`config.mk`:
```
export PLATFORM = ihp-sg13g2
export DESIGN_NAME = pin_entry
export DESIGN_NICKNAME = d
export VERILOG_FILES = /design/src/rtl/pin_pkg.sv /design/src/rtl/btn_debounce.sv /design/src/rtl/pin_entry.sv
export SDC_FILE = /design/constraint.sdc
export NUM_CORES = 1
export LEC_CHECK = 0
export BUFFER_PORTS_ARGS = -buffer_cell sg13g2_buf_4
export CAP_MARGIN = 10
export CORE_MARGIN = 20
export CORE_UTILIZATION = 60
export DETAILED_ROUTE_END_ITERATION = 8
export GPL_ROUTABILITY_DRIVEN = 1
export GPL_TIMING_DRIVEN = 1
export HOLD_SLACK_MARGIN = 0.12
export PLACE_DENSITY = 0.86
export REMOVE_ABC_BUFFERS = 1
export SLEW_MARGIN = 10
export SYNTH_ARGS = -nofsm -noshare
export SYNTH_HDL_FRONTEND = slang
export SYNTH_SLANG_ARGS = --single-unit
```
`constraint.sdc`:
```
create_clock -name clk_500Hz -period 2.1 [get_ports clk_500Hz]
set_input_delay 0.42 -clock clk_500Hz [delete_from_list [all_inputs] [get_ports clk_500Hz]]
set_output_delay 0.42 -clock clk_500Hz [all_outputs]
set_load 0.01 [all_outputs]
```
`src/rtl/pin_pkg.sv`:
```
// Shared sizes, limits and state encoding for the PIN entry block.
package pin_pkg;

    localparam int unsigned NUM_DIGITS = 4;
    localparam int unsigned DIGIT_W    = 4;
    localparam int unsigned PIN_W      = NUM_DIGITS * DIGIT_W;
    localparam int unsigned CNT_W      = 3;

    localparam logic [DIGIT_W-1:0] BCD_MAX = DIGIT_W'(9);

    typedef enum logic [1:0] {
        ST_IDLE    = 2'd0,
        ST_COLLECT = 2'd1,
        ST_SUBMIT  = 2'd2
    } state_t;

endpackage

```
`src/rtl/btn_debounce.sv`:
```
// Shift-register button debouncer producing a clean level and a one-cycle press pulse.
module btn_debounce #(
    parameter int unsigned DEB_LEN = 4
) (
    input  logic clk_500Hz,
    input  logic btnR,
    input  logic raw,
    output logic level,
    output logic press
);

    logic [DEB_LEN-1:0] shift;
    logic               level_q;

    // Level only changes once the whole window agrees; mixed samples hold it.
    always_ff @(posedge clk_500Hz or posedge btnR) begin
        if (btnR) begin
            shift   <= '0;
            level   <= 1'b0;
            level_q <= 1'b0;
        end else begin
            shift <= {shift[DEB_LEN-2:0], raw};
            if (&shift) begin
                level <= 1'b1;
            end else if (~|shift) begin
                level <= 1'b0;
            end
            level_q <= level;
        end
    end

    assign press = level & ~level_q;

endmodule

```
`src/rtl/pin_entry.sv`:
```
// Collects a BCD PIN digit by digit and strobes it out once complete.
module pin_entry
    import pin_pkg::*;
#(
    parameter int unsigned DEB_LEN     = 4,
    parameter int unsigned TIMEOUT_CYC = 2500
) (
    input  logic               clk_500Hz,
    input  logic               btnR,
    input  logic [DIGIT_W-1:0] sw,
    input  logic               btnC,
    input  logic               btnL,
    output logic [PIN_W-1:0]   userPin,
    output logic               validPin,
    output logic [CNT_W-1:0]   digitCount,
    output logic               badDigit,
    output logic               timedOut
);

    localparam int unsigned TMR_W = $clog2(TIMEOUT_CYC);

    state_t           state;
    logic [TMR_W-1:0] tmr;
    logic             ent_press;
    logic             clr_press;
    logic             ent_level_unused;
    logic             clr_level_unused;
    logic             timeout_hit;
    logic             digit_ok;

    btn_debounce #(.DEB_LEN(DEB_LEN)) u_deb_enter (
        .clk_500Hz (clk_500Hz),
        .btnR      (btnR),
        .raw       (btnC),
        .level     (ent_level_unused),
        .press     (ent_press)
    );

    btn_debounce #(.DEB_LEN(DEB_LEN)) u_deb_clear (
        .clk_500Hz (clk_500Hz),
        .btnR      (btnR),
        .raw       (btnL),
        .level     (clr_level_unused),
        .press     (clr_press)
    );

    assign timeout_hit = (state == ST_COLLECT) && (tmr == TMR_W'(TIMEOUT_CYC - 1));
    assign digit_ok    = (sw <= BCD_MAX);

    // Priority: SUBMIT swallows presses, then clear, then timeout, then digit entry.
    always_ff @(posedge clk_500Hz or posedge btnR) begin
        if (btnR) begin
            state      <= ST_IDLE;
            userPin    <= '0;
            validPin   <= 1'b0;
            digitCount <= '0;
            badDigit   <= 1'b0;
            timedOut   <= 1'b0;
            tmr        <= '0;
        end else begin
            validPin <= 1'b0;
            badDigit <= 1'b0;
            timedOut <= 1'b0;
            if (state == ST_COLLECT) begin
                tmr <= tmr + TMR_W'(1);
            end

            if (state == ST_SUBMIT) begin
                state <= ST_IDLE;
            end else if (clr_press || timeout_hit) begin
                state      <= ST_IDLE;
                userPin    <= '0;
                digitCount <= '0;
                tmr        <= '0;
                timedOut   <= ~clr_press;
            end else if (ent_press) begin
                if (!digit_ok) begin
                    badDigit <= 1'b1;
                end else begin
                    tmr <= '0;
                    if (state == ST_IDLE) begin
                        userPin <= PIN_W'(sw);
                    end else begin
                        userPin <= {userPin[PIN_W-DIGIT_W-1:0], sw};
                    end
                    if (digitCount == CNT_W'(NUM_DIGITS - 1)) begin
                        state      <= ST_SUBMIT;
                        digitCount <= '0;
                        validPin   <= 1'b1;
                    end else begin
                        state      <= ST_COLLECT;
                        digitCount <= digitCount + CNT_W'(1);
                    end
                end
            end
        end
    end

endmodule

```
Yosys cells after proc, flatten, opt, wreduce, memory -nomap -nowiden
Index checks and enable logic that the tools add are counted.
{"block": "totals", "register_bits": 48, "latch_bits": 0, "mem_bits_rw": 0, "rom_bits": 0, "n_memories": 0}
{"block": "op_classes", "addsub": 2, "mul": 0, "div": 0, "n_lt_le_gt_ge": 1, "n_eq_ne": 6, "n_shift": 0, "n_mux": 33, "n_bitwise": 6, "reduce_logical": 13}
{"op": "$mux W16", "count": 4}
{"op": "$mux W12", "count": 5}
{"op": "$mux W1", "count": 15}
{"op": "$add A12 B1 Y12 const B", "count": 1}
{"op": "$eq A12 B12 Y1 const B", "count": 1}
{"op": "$mux W3", "count": 4}
{"op": "$mux W2", "count": 5}
{"op": "$reduce_and A4 Y1", "count": 2}
{"op": "$reduce_or A4 Y1", "count": 2}
{"op": "$reduce_bool A3 Y1", "count": 2}
{"op": "$le A4 B4 Y1 const B", "count": 1}
{"op": "$ne A2 B1 Y1 const B", "count": 2}
{"op": "$not A1 Y1", "count": 4}
{"op": "$reduce_bool A2 Y1", "count": 2}
{"op": "$add A3 B1 Y3 const B", "count": 1}
{"op": "$eq A3 B2 Y1 const B", "count": 1}
{"op": "$reduce_and A3 Y1", "count": 1}
{"op": "$and A1 B1 Y1", "count": 2}
{"op": "$eq A2 B1 Y1 const B", "count": 1}
{"op": "$eq A2 B2 Y1 const B", "count": 1}
{"op": "$logic_not A2 Y1", "count": 1}
{"op": "$reduce_and A2 Y1", "count": 1}
{"op": "$logic_and A1 B1 Y1", "count": 1}
{"op": "$logic_or A1 B1 Y1", "count": 1}

Logic depth before layout (Yosys ltp)
Gate-level depths: netlist (run 1).
{"block": "logic_depth", "word_depth": 6, "ltp_mapped": 6}

By module
A second synthesis (run 1) with hierarchy kept.
{"block": "hier_totals", "hier_cells": 200, "area_unflattened_um2": 3737.7}
{"mod": "pin_entry", "n_inst": 1, "cells_per_inst": 176, "area_each_um2": 3044.6}
{"mod": "btn_debounce", "n_inst": 2, "cells_per_inst": 12, "area_each_um2": 346.6}

Worst setup path after synthesis (run 1)
OpenSTA, ideal clock, no wires.
{"block": "synth_path", "path_kind": "in2reg", "from": "in sw[2]", "to": "reg userPin[10]", "setup_ps": 132, "t_arrival_ps": 1110, "required_time_ps": 1968, "path_slack_ps": 858, "stages": 6, "cell_sequence": "o21ai_1 nand4_1 a21oi_1 buf_1 nand2_1 o21ai_1"}
{"block": "synth_via", "elab_chain_len": 3}
{"item": "start, declared", "line": "pin_entry.sv:10", "source": "input logic [DIGIT_W-1:0] sw,"}
{"item": "$le A4 B4 Y1", "line": "pin_entry.sv:48", "source": "assign digit_ok = (sw <= BCD_MAX);"}
{"item": "$reduce_bool A2 Y1 (no source line)"}
{"item": "$reduce_and A3 Y1 (no source line)"}
{"item": "end signal, assigned", "line": "pin_entry.sv:82", "source": "userPin <= PIN_W'(sw);"}
{"item": "end signal, assigned", "line": "pin_entry.sv:84", "source": "userPin <= {userPin[PIN_W-DIGIT_W-1:0], sw};"}
{"item": "end, declared", "line": "pin_entry.sv:13", "source": "output logic [PIN_W-1:0] userPin,"}
Every way passes these cells.
A chain may end at the register's enable or synchronous reset.

Worst setup path in the final report (run 1)
{"block": "layout_path", "from": "reg tmr[3]", "to": "reg userPin[11]"}
{"block": "layout_via", "elab_chain_len": 5, "elab_cells_between_ends": 7}
{"item": "start, declared", "line": "pin_entry.sv:23", "source": "logic [TMR_W-1:0] tmr;"}
{"item": "start signal, assigned", "line": "pin_entry.sv:65", "source": "tmr <= tmr + TMR_W'(1);"}
{"item": "$eq A12 B12 Y1 *", "line": "pin_entry.sv:47", "source": "assign timeout_hit = (state == ST_COLLECT) && (tmr == TMR_W'(TIMEOUT_CYC - 1));"}
{"item": "$logic_and A1 B1 Y1 *", "line": "pin_entry.sv:47"}
{"item": "$logic_or A1 B1 Y1 *", "line": "pin_entry.sv:70", "source": "end else if (clr_press || timeout_hit) begin"}
{"item": "$reduce_bool A2 Y1 (no source line)"}
{"item": "$reduce_and A3 Y1 (no source line)"}
Mark *: on every way between the ends. The rest lies on a longest branch, timed or not.

==> metrics.md, run 1 <==
| Metric | Value |
|---|---|
| YS warnings | 1 |
| Power Density | 455 nW/um^2 |
| DRT iter0 DRCs | 39 |
| Post-Syn Instances | 198 |
| Row cnt | 20 |
| Delay of the slowest critical-path stage | roughly 0.25 ns |
| Tot GR Track Use | 6.02% |
| Commonest non-fill, non-tap cell in the layout | dfrbpq_1 |
| Initial antenna violation count | 0 |
| Hold Crit Start | u_deb_clear.shift[2]$_DFF_PP0_ |
| Worst Reg-to-Reg Cells | 6 |
| Top cell family by delay on the critical path | compound AO/OA/AOI/OAI gates |
| CP dominant cell by count | a21oi_2 |
| Startpoint type of the worst setup path | flop |
| Worst Path Max Fanout | 8 |
| Critical Path End Type | flop |
| Syn Area/Cell | 18.9 sq um |
| Placer congestion estimate | 0.487 |
| Final setup fails | 0 |
| Cell Area, Synth | 3730 sq um |
| Buffers & Inverters on Critical Path | 1 |
| Top cells by area, synth | dfrbpq_1, o21ai_1, nand2_1 |
| Required @ worst endpoint | 2.20 ns |
| Hold Fails Final Rpt | 0 |
| Share of the yosys chip area belonging to registers | 63.0% |
| CP cell instances | or3_1 -> nor4_2 -> a21oi_2 -> a21oi_2 -> buf_1 -> o21ai_1 |
| Share of cells above drive strength 1 | 17.9% |
| Crit path depth | 6 |
| Post-cts hold buffer count | 0 |
| Setup repair bufs after CTS | 0 |
| Vias in the first global route | 1506 |
| Internal power | approximately 1.6 mW |
| CTS Buf Count | 9 |
| Synth Register Bits | 48 |
| Clk network pwr share | 17.2% |
| RR Startpoint | tmr[3]$_DFF_PP0_ |
| CTS Buffer Depth | 2 |
| WL/cell | 23.6 um |
| Yosys top cell area share | 63.0% |
| Largest net degree at the start of global routing | 9 |
| Worst-Margin Slew | roughly 0.31 ns |
| Starting Density | 62.7% |
| Fin Setup TNS | 0 ns |
| Main flop type after synthesis | dfrbpq_1 |
| Hold Path Sink | u_deb_clear.shift[3]$_DFF_PP0_ |
| Post_cts resized | 0 |
| Number of antenna diodes | 0 |
| Max transition margin | roughly 88% |
| Tap Cells | 0 |
| Max Cap Violations | 0 |
| Power Total | 1.97 mW |
| Detail Placement HPWL | 4340 um |
| Die height | 119 um |
| Status | finished clean |
| Sw Pwr | 0.358 mW |
| Sw frac | 18.2% |
| Worst Skew | 0.00459 ns |
| Largest area contributor in the netlist | dfrbpq_1 |
| Final #Nets | 256 |
| R2R Path End | userPin[11]$_DFFE_PP0P_ |
| Io pins | 30 |
| Vias/cell | 6.11 |
| LEAKAGE | between 100 and 150 nW |
| Global-route wire length before repair | 9510 um |
| DR DRC count | 0 |
| Pre-antenna DRT Iters | 4 |
| Maximum vdd drop | 0.00267 V |
| Gr ovfl total | 0 |
| Setup crit start | tmr[3]$_DFF_PP0_ |
| Antenna viol nets, final | 0 |
| Max frequency | about 700 MHz |
| Kind of critical path | reg2reg |
| Cell variety after synth | 27 |
| Reg2reg setup slack | just under 0.7 ns |
| Most frequent cells in the layout | dfrbpq_1, buf_4, inv_1, nand2_1, o21ai_1 |
| H-tree lvl count | 3 |
| Wirelength, routed | 5820 um |
| CTS tree | built |
| RSZ-0062 raised after global routing | no |
| CTS sink cnt | 48 |
| Die Wd | 119 um |
| Comb pwr share | approximately 11% |
| Port Buffers | 29 |
| Core area | between 5000 and 6000 sq um |
| CTS Root Cell | buf_4 |
| Die ar. | 14100 sq um |
| Max-fanout violation count | 0 |
| Post-route minimum period | 1.42 ns |
| Hold path depth | 0 |
| Clock-pin slew on the worst setup and hold paths | 0.04 ns |
| Worst skew pair latency | around 0.22 ns |
| CP max stage cell | nor4_2 |
| CP Data Arrival Time | approximately 1.5 ns |
| Worst Hold Class | reg2reg |
| Tcrit/Tclk final | around two thirds |
| Via Count | between 1500 and 2000 |
| Slew Limit Fails | 0 |
| P&R area growth vs syn | 15.8% |
| Sequential Power Share | a little under three quarters |
logic make-up (layout without fill, tap and decap cells):
| group | after synthesis | count (layout) | share of synthesized area [%] |
|---|---|---|---|
| compound gates | 36 | 36 | 9.28 |
| xor+xnor | 10 | 10 | 3.89 |
| buf+inv | 26 | 74 | 4.86 |
| flops | 48 | 48 | 63.0 |
| simple gates | 78 | 78 | 19.0 |
layout make-up:
type | count | area (sq um)
multi-input combinational | 124 | 1200
sequential | 48 | 2350
inverter | 22 | 120
fill | 257 | 1630
clock buffer | 9 | 131
timing repair buffer | 43 | 523
flip-flops by register name (all words and copies together) (netlist names):
signal	cells
badDigit	1
digitCount	3
state	2
timedOut	1
tmr	12
u_deb_clear.level	1
u_deb_clear.level_q	1
u_deb_clear.shift	4
u_deb_enter.level	1
u_deb_enter.level_q	1
u_deb_enter.shift	4
userPin	16
validPin	1
metrics by stage:
stage / setup slack (ns) / std cells / util [%] / hold WS (ns) / instance area [sq um]
6_report: 0.679 / 246 / 72.7 / 0.214 / 4330
5_1_grt: 0.597 / 246 / 72.7 / 0.228 / 4330
4_1_cts: 0.698 / 246 / 72.7 / 0.218 / 4330
3_5_place_dp: 0.634 / 237 / 70.5 / 0.201 / 4190
3_3_place_gp: 0.659 / 237 / 70.5 / 0.195 / 4190
2_1_floorplan: 0.633 / 194 / - / 0.193 / 3670
metal layers:
layer	wire length, um	global-route usage [%]
Metal5	0	0
Metal4	69	0
Metal3	2460	8.80
Metal2	3290	16.3
worst max path at each step:
stage                                   end
global placement    userPin[13]$_DFFE_PP0P_
global route        userPin[11]$_DFFE_PP0P_
detailed placement  userPin[11]$_DFFE_PP0P_
finish              userPin[11]$_DFFE_PP0P_
floorplan                badDigit$_DFF_PP0_
CTS                 userPin[11]$_DFFE_PP0P_
worst register-to-register path, stage delays in order, from the launching register on:
cell,delay (ns)
dfrbpq_1,0.22
or3_1,0.17
nor4_2,0.25
a21oi_2,0.21
a21oi_2,0.15
buf_1,0.20
o21ai_1,0.10
power groups by stage:
stage	sequential (mW)	combinational, mW	clock, mW
global placement	1.42	0.215	0
finish	1.41	0.221	0.339
global route	1.42	0.247	0.377
CTS	1.41	0.223	0.346
detailed placement	1.42	0.221	0
floorplan	1.42	0.128	0
cells in the mapped netlist, types with 3 or more instances:
library cell  instances
dfrbpq_1             48
or3_1                 3
nand2b_1              3
nor2b_1               4
inv_1                22
a21oi_1               9
nand3_1               8
nand4_1              11
o21ai_1              22
nand2_1              22
nor2_1               16
xor2_1                8
Note: power is estimated with default switching activity, not from simulation.
==> run 2, diff against run 1 <==
--- a/config.mk
+++ b/config.mk
@@ -5,15 +5,16 @@
 export SDC_FILE = /design/constraint.sdc
 export NUM_CORES = 1
 export LEC_CHECK = 0
+export ABC_AREA = 1
 export BUFFER_PORTS_ARGS = -buffer_cell sg13g2_buf_4
 export CAP_MARGIN = 10
 export CORE_MARGIN = 20
-export CORE_UTILIZATION = 60
+export CORE_UTILIZATION = 51
 export DETAILED_ROUTE_END_ITERATION = 8
 export GPL_ROUTABILITY_DRIVEN = 1
 export GPL_TIMING_DRIVEN = 1
 export HOLD_SLACK_MARGIN = 0.12
-export PLACE_DENSITY = 0.86
+export PLACE_DENSITY = 0.77
 export REMOVE_ABC_BUFFERS = 1
 export SLEW_MARGIN = 10
 export SYNTH_ARGS = -nofsm -noshare
==> constraint.sdc (replaced) <==
create_clock -name clk_500Hz -period 1.24 [get_ports clk_500Hz]
set_input_delay 0.248 -clock clk_500Hz [delete_from_list [all_inputs] [get_ports clk_500Hz]]
set_output_delay 0.248 -clock clk_500Hz [all_outputs]
set_load 0.01 [all_outputs]
==> run 2 against run 1 <==
Against the previous run:
- clock-buffer cell count stayed put
- maximum frequency up 15%
- sequential power grew 71%
- highest routed layer unchanged
==> metrics.md, run 2 <==
| Metric | Value |
|---|---|
| Status | finished clean |
| Antenna viol nets, final | 0 (unchanged) |
| Cell Area, Synth | 3810 sq um (+2.1%) |
| Non-Filler Instances | 287 (+17%) |
| GRT Max-Usage Layer | Metal2 |
| Comb pwr share | 16.8% (+5.6 points) |
| Syn Area/Cell | 17.0 sq um (-10%) |
| Worst Path Max Fanout | 4 (-4) |
| YS warnings | 1 (unchanged) |
| DRT iter0 DRCs | 79 (+100%) |
| Metal4 GRT Util | 0% (unchanged) |
| Share of the yosys chip area belonging to registers | 61.7% (-1.3 points) |
| CTS tree | built |
| Core area | 7150 sq um (+20%) |
| Max transition margin | 91.8% (+4.1 points) |
| Metal2 Usage GRT | 13.8% (-2.5 points) |
| H-tree lvl count | 3 (unchanged) |
| Largest registers | userPin: 16 flops, tmr: 12 flops |
| Kind of critical path | reg2reg |
| Clock-pin slew on the worst setup and hold paths | 0.04 ns (about the same) |
| Global Route Metal3 Usage | 7.75% (-1.1 points) |
| Power Density | 780 nW/um^2 (+71%) |
| Number of antenna diodes | 0 (unchanged) |
| Power Total | 3.59 mW (+82%) |
| Most frequent cells in the layout | nand2_1, dfrbpq_1, buf_4, nor2_1, buf_1 |
| Reg2reg setup slack | 0.007 ns (-0.67 ns) |
| Top-count cell post-synth | nand2_1 |
| Clk network pwr share | 15.9% (-1.3 points) |
| Reg with most FFs | userPin |
| Final #Nets | 297 (+16%) |
| Die height | 126 um (+6.4%) |
| Max-fanout violation count | 0 (unchanged) |
| Starting Density | 53.4% (-9.4 points) |
| Post-route minimum period | 1.23 ns (-0.189 ns) |
| DR DRC count | 0 (unchanged) |
| Die Wd | 126 um (+6.4%) |
| CTS Buf Count | 9 (unchanged) |
| Max frequency | 811 MHz (+15%) |
| Delay of the slowest critical-path stage | 0.19 ns (-0.06 ns) |
| Required @ worst endpoint | 1.35 ns (-0.85 ns) |
| Vias/cell | 5.46 (-11%) |
| Largest area contributor in the netlist | dfrbpq_1 |
| LEAKAGE | 187 nW (+47%) |
| Io pins | 30 (unchanged) |
| Post-Syn Instances | 225 (+14%) |
| Port Buffers | 29 (unchanged) |
| Share of cells above drive strength 1 | 22.6% (+4.8 points) |
| Sw Pwr | 0.721 mW (+100%) |
| Die ar. | 16000 sq um (+13%) |
| Final setup fails | 0 (unchanged) |
| RSZ-0062 raised after global routing | yes |
| Largest net degree at the start of global routing | 9 (unchanged) |
| Pre-antenna DRT Iters | 4 (unchanged) |
| Sequential Power Share | 67.3% (-4.3 points) |
| Top cells by area, synth | dfrbpq_1, nand2_1, nor2_1 |
| Finished Cell Area | 4590 sq um (+6.2%) |
| Final Core Density | 64.3% (-8.4 points) |
| Wirelength, routed | 5800 um (-0.21%) |
| Max reg flops | 16 (unchanged) |
| CTS Buffer Depth | 2 (unchanged) |
| Sw frac | 20.1% (+1.9 points) |
| Vias in the first global route | 1500 (-0.40%) |
| Worst skew pair latency | 0.23 ns (about the same) |
| Maximum vdd drop | 0.00794 V (+200%) |
| Yosys top cell area share | 61.7% (-1.3 points) |
| CTS Root Cell | buf_4 |
| Gr ovfl total | 0 (unchanged) |
| Tap Cells | 0 (unchanged) |
| Fin Setup TNS | 0 ns (unchanged) |
| Worst Skew | 0.00359 ns (-0.00100 ns) |
| Startpoint type of the worst setup path | flop |
| Initial antenna violation count | 0 (unchanged) |
| Hold Fails Final Rpt | 0 (unchanged) |
| Internal power | 2.86 mW (+78%) |
| Tot GR Track Use | 5.19% (-0.83 points) |
| Row cnt | 22 (+10%) |
| WL/cell | 20.2 um (-14%) |
| Global-route wire length before repair | 9070 um (-4.6%) |
| Max Cap Violations | 0 (unchanged) |
| CP max stage cell | dfrbpq_1 |
| P&R area growth vs syn | 20.5% |
| Commonest cells in the netlist | nand2_1, dfrbpq_1, nor2_1, inv_1, o21ai_1 |
| Main flop type after synthesis | dfrbpq_1 |
| Worst-Margin Slew | 0.205 ns (-0.102 ns) |
| CTS sink cnt | 48 (unchanged) |
| CP Data Arrival Time | 1.34 ns (-0.18 ns) |
| Synth Register Bits | 48 (unchanged) |
| Tcrit/Tclk final | 99.4% (+32 points) |
| Worst Hold Class | in2reg |
| CP cell instances | inv_2 -> nand3_1 -> buf_2 -> nor3_2 -> nand3_1 -> nor3_2 -> nand2_2 -> nand2_2 -> nor2b_2 |
| Cell variety after synth | 23 (-15%) |
| Commonest non-fill, non-tap cell in the layout | nand2_1 |
| Critical Path End Type | flop |
| Placer congestion estimate | 0.483 (-0.90%) |
| Via Count | 1568 (+4.4%) |
| Placed Cells incl. Taps | 272 (+15%) |
| Fillers | 346 (+35%) |
| Slew Limit Fails | 0 (unchanged) |
| DP Area | 4350 sq um (+3.7%) |
| Detail Placement HPWL | 4300 um (-0.93%) |
==> run 2: cell types whose count changed after synthesis, moves of 6 or more <==
cell     change
xor2_1       -8
o21ai_1      -6
a21oi_1      -6
nor2_1       +9
nand4_1      -9
nand2_1     +42
==> run 2: area by class of cell <==
cell class,count,area (sq um),area share [%]
Clock buffer,9,131,2.84
Inverter,18,102,2.21
Multi-Input combinational cell,151,1320,28.6
Sequential cell,48,2350,51.2
Timing Repair Buffer,61,693,15.1
==> run 2: cell families (layout without fill, tap and decap cells) <==
kind of cell / Yosys count / in the layout / share of synthesized area (%)
XOR/XNOR: 5 / 5 / 1.90
flip-flops: 48 / 48 / 61.7
AND/OR/NAND/NOR: 127 / 127 / 27.1
AO/OA/AOI/OAI: 19 / 19 / 4.52
buffers and inverters: 26 / 88 / 4.80
==> run 2: worst paths after layout <==
path                                                     start                        endpoint  depth (start not counted)
worst min-delay path                                     sw[0]          userPin[0]$_DFFE_PP0P_                          3
worst min register to register  u_deb_clear.shift[1]$_DFF_PP0_  u_deb_clear.shift[2]$_DFF_PP0_                          0
min in group asynchronous                                 btnR  u_deb_clear.shift[0]$_DFF_PP0_                          2
worst max-delay path                      state[1]$_DFFE_PP0P_               tmr[11]$_DFF_PP0_                          9
max in group asynchronous                                 btnR          userPin[6]$_DFFE_PP0P_                          4
worst max register to register            state[1]$_DFFE_PP0P_               tmr[11]$_DFF_PP0_                          9
==> run 2: critical path, delay by kind of cell, from the launching register on <==
family	cells	cell delay, ns
buffers and inverters	2	0.15
flip-flops	1	0.19
AND/OR/NAND/NOR	7	0.76
==> run 2: what timing repair did <==
action,CTS,global route
resized for setup,0,14
setup endpoints to repair,0,31
hold buffers,2,0
endpoints found under the hold margin,2,0
setup buffers,0,5
==> run 2: layer usage <==
metal	routed length [um]	part of all wire, %	up-vias
Metal5	0	0	-
Metal4	63	1.1	0
Metal2	3290	57	672
Metal3	2450	42	14
Metal1	-	-	882
==> run 2: metrics by stage <==
stage | setup WS (ns) | hold WS (ns)
2_1_floorplan | -0.206 | 0.202
3_3_place_gp | 0.0832 | 0.208
3_5_place_dp | 0.0623 | 0.210
4_1_cts | 0.0321 | 0.170
5_1_grt | -0.0956 | 0.155
6_report | 0.00739 | 0.177
==> run 2: power by group through the flow <==
stage | combinational (mW) | sequential (mW) | clock (mW)
floorplan | 0.264 | 2.47 | 0
global placement | 0.576 | 2.43 | 0
detailed placement | 0.584 | 2.44 | 0
CTS | 0.590 | 2.41 | 0.588
global route | 0.663 | 2.43 | 0.638
finish | 0.603 | 2.41 | 0.570
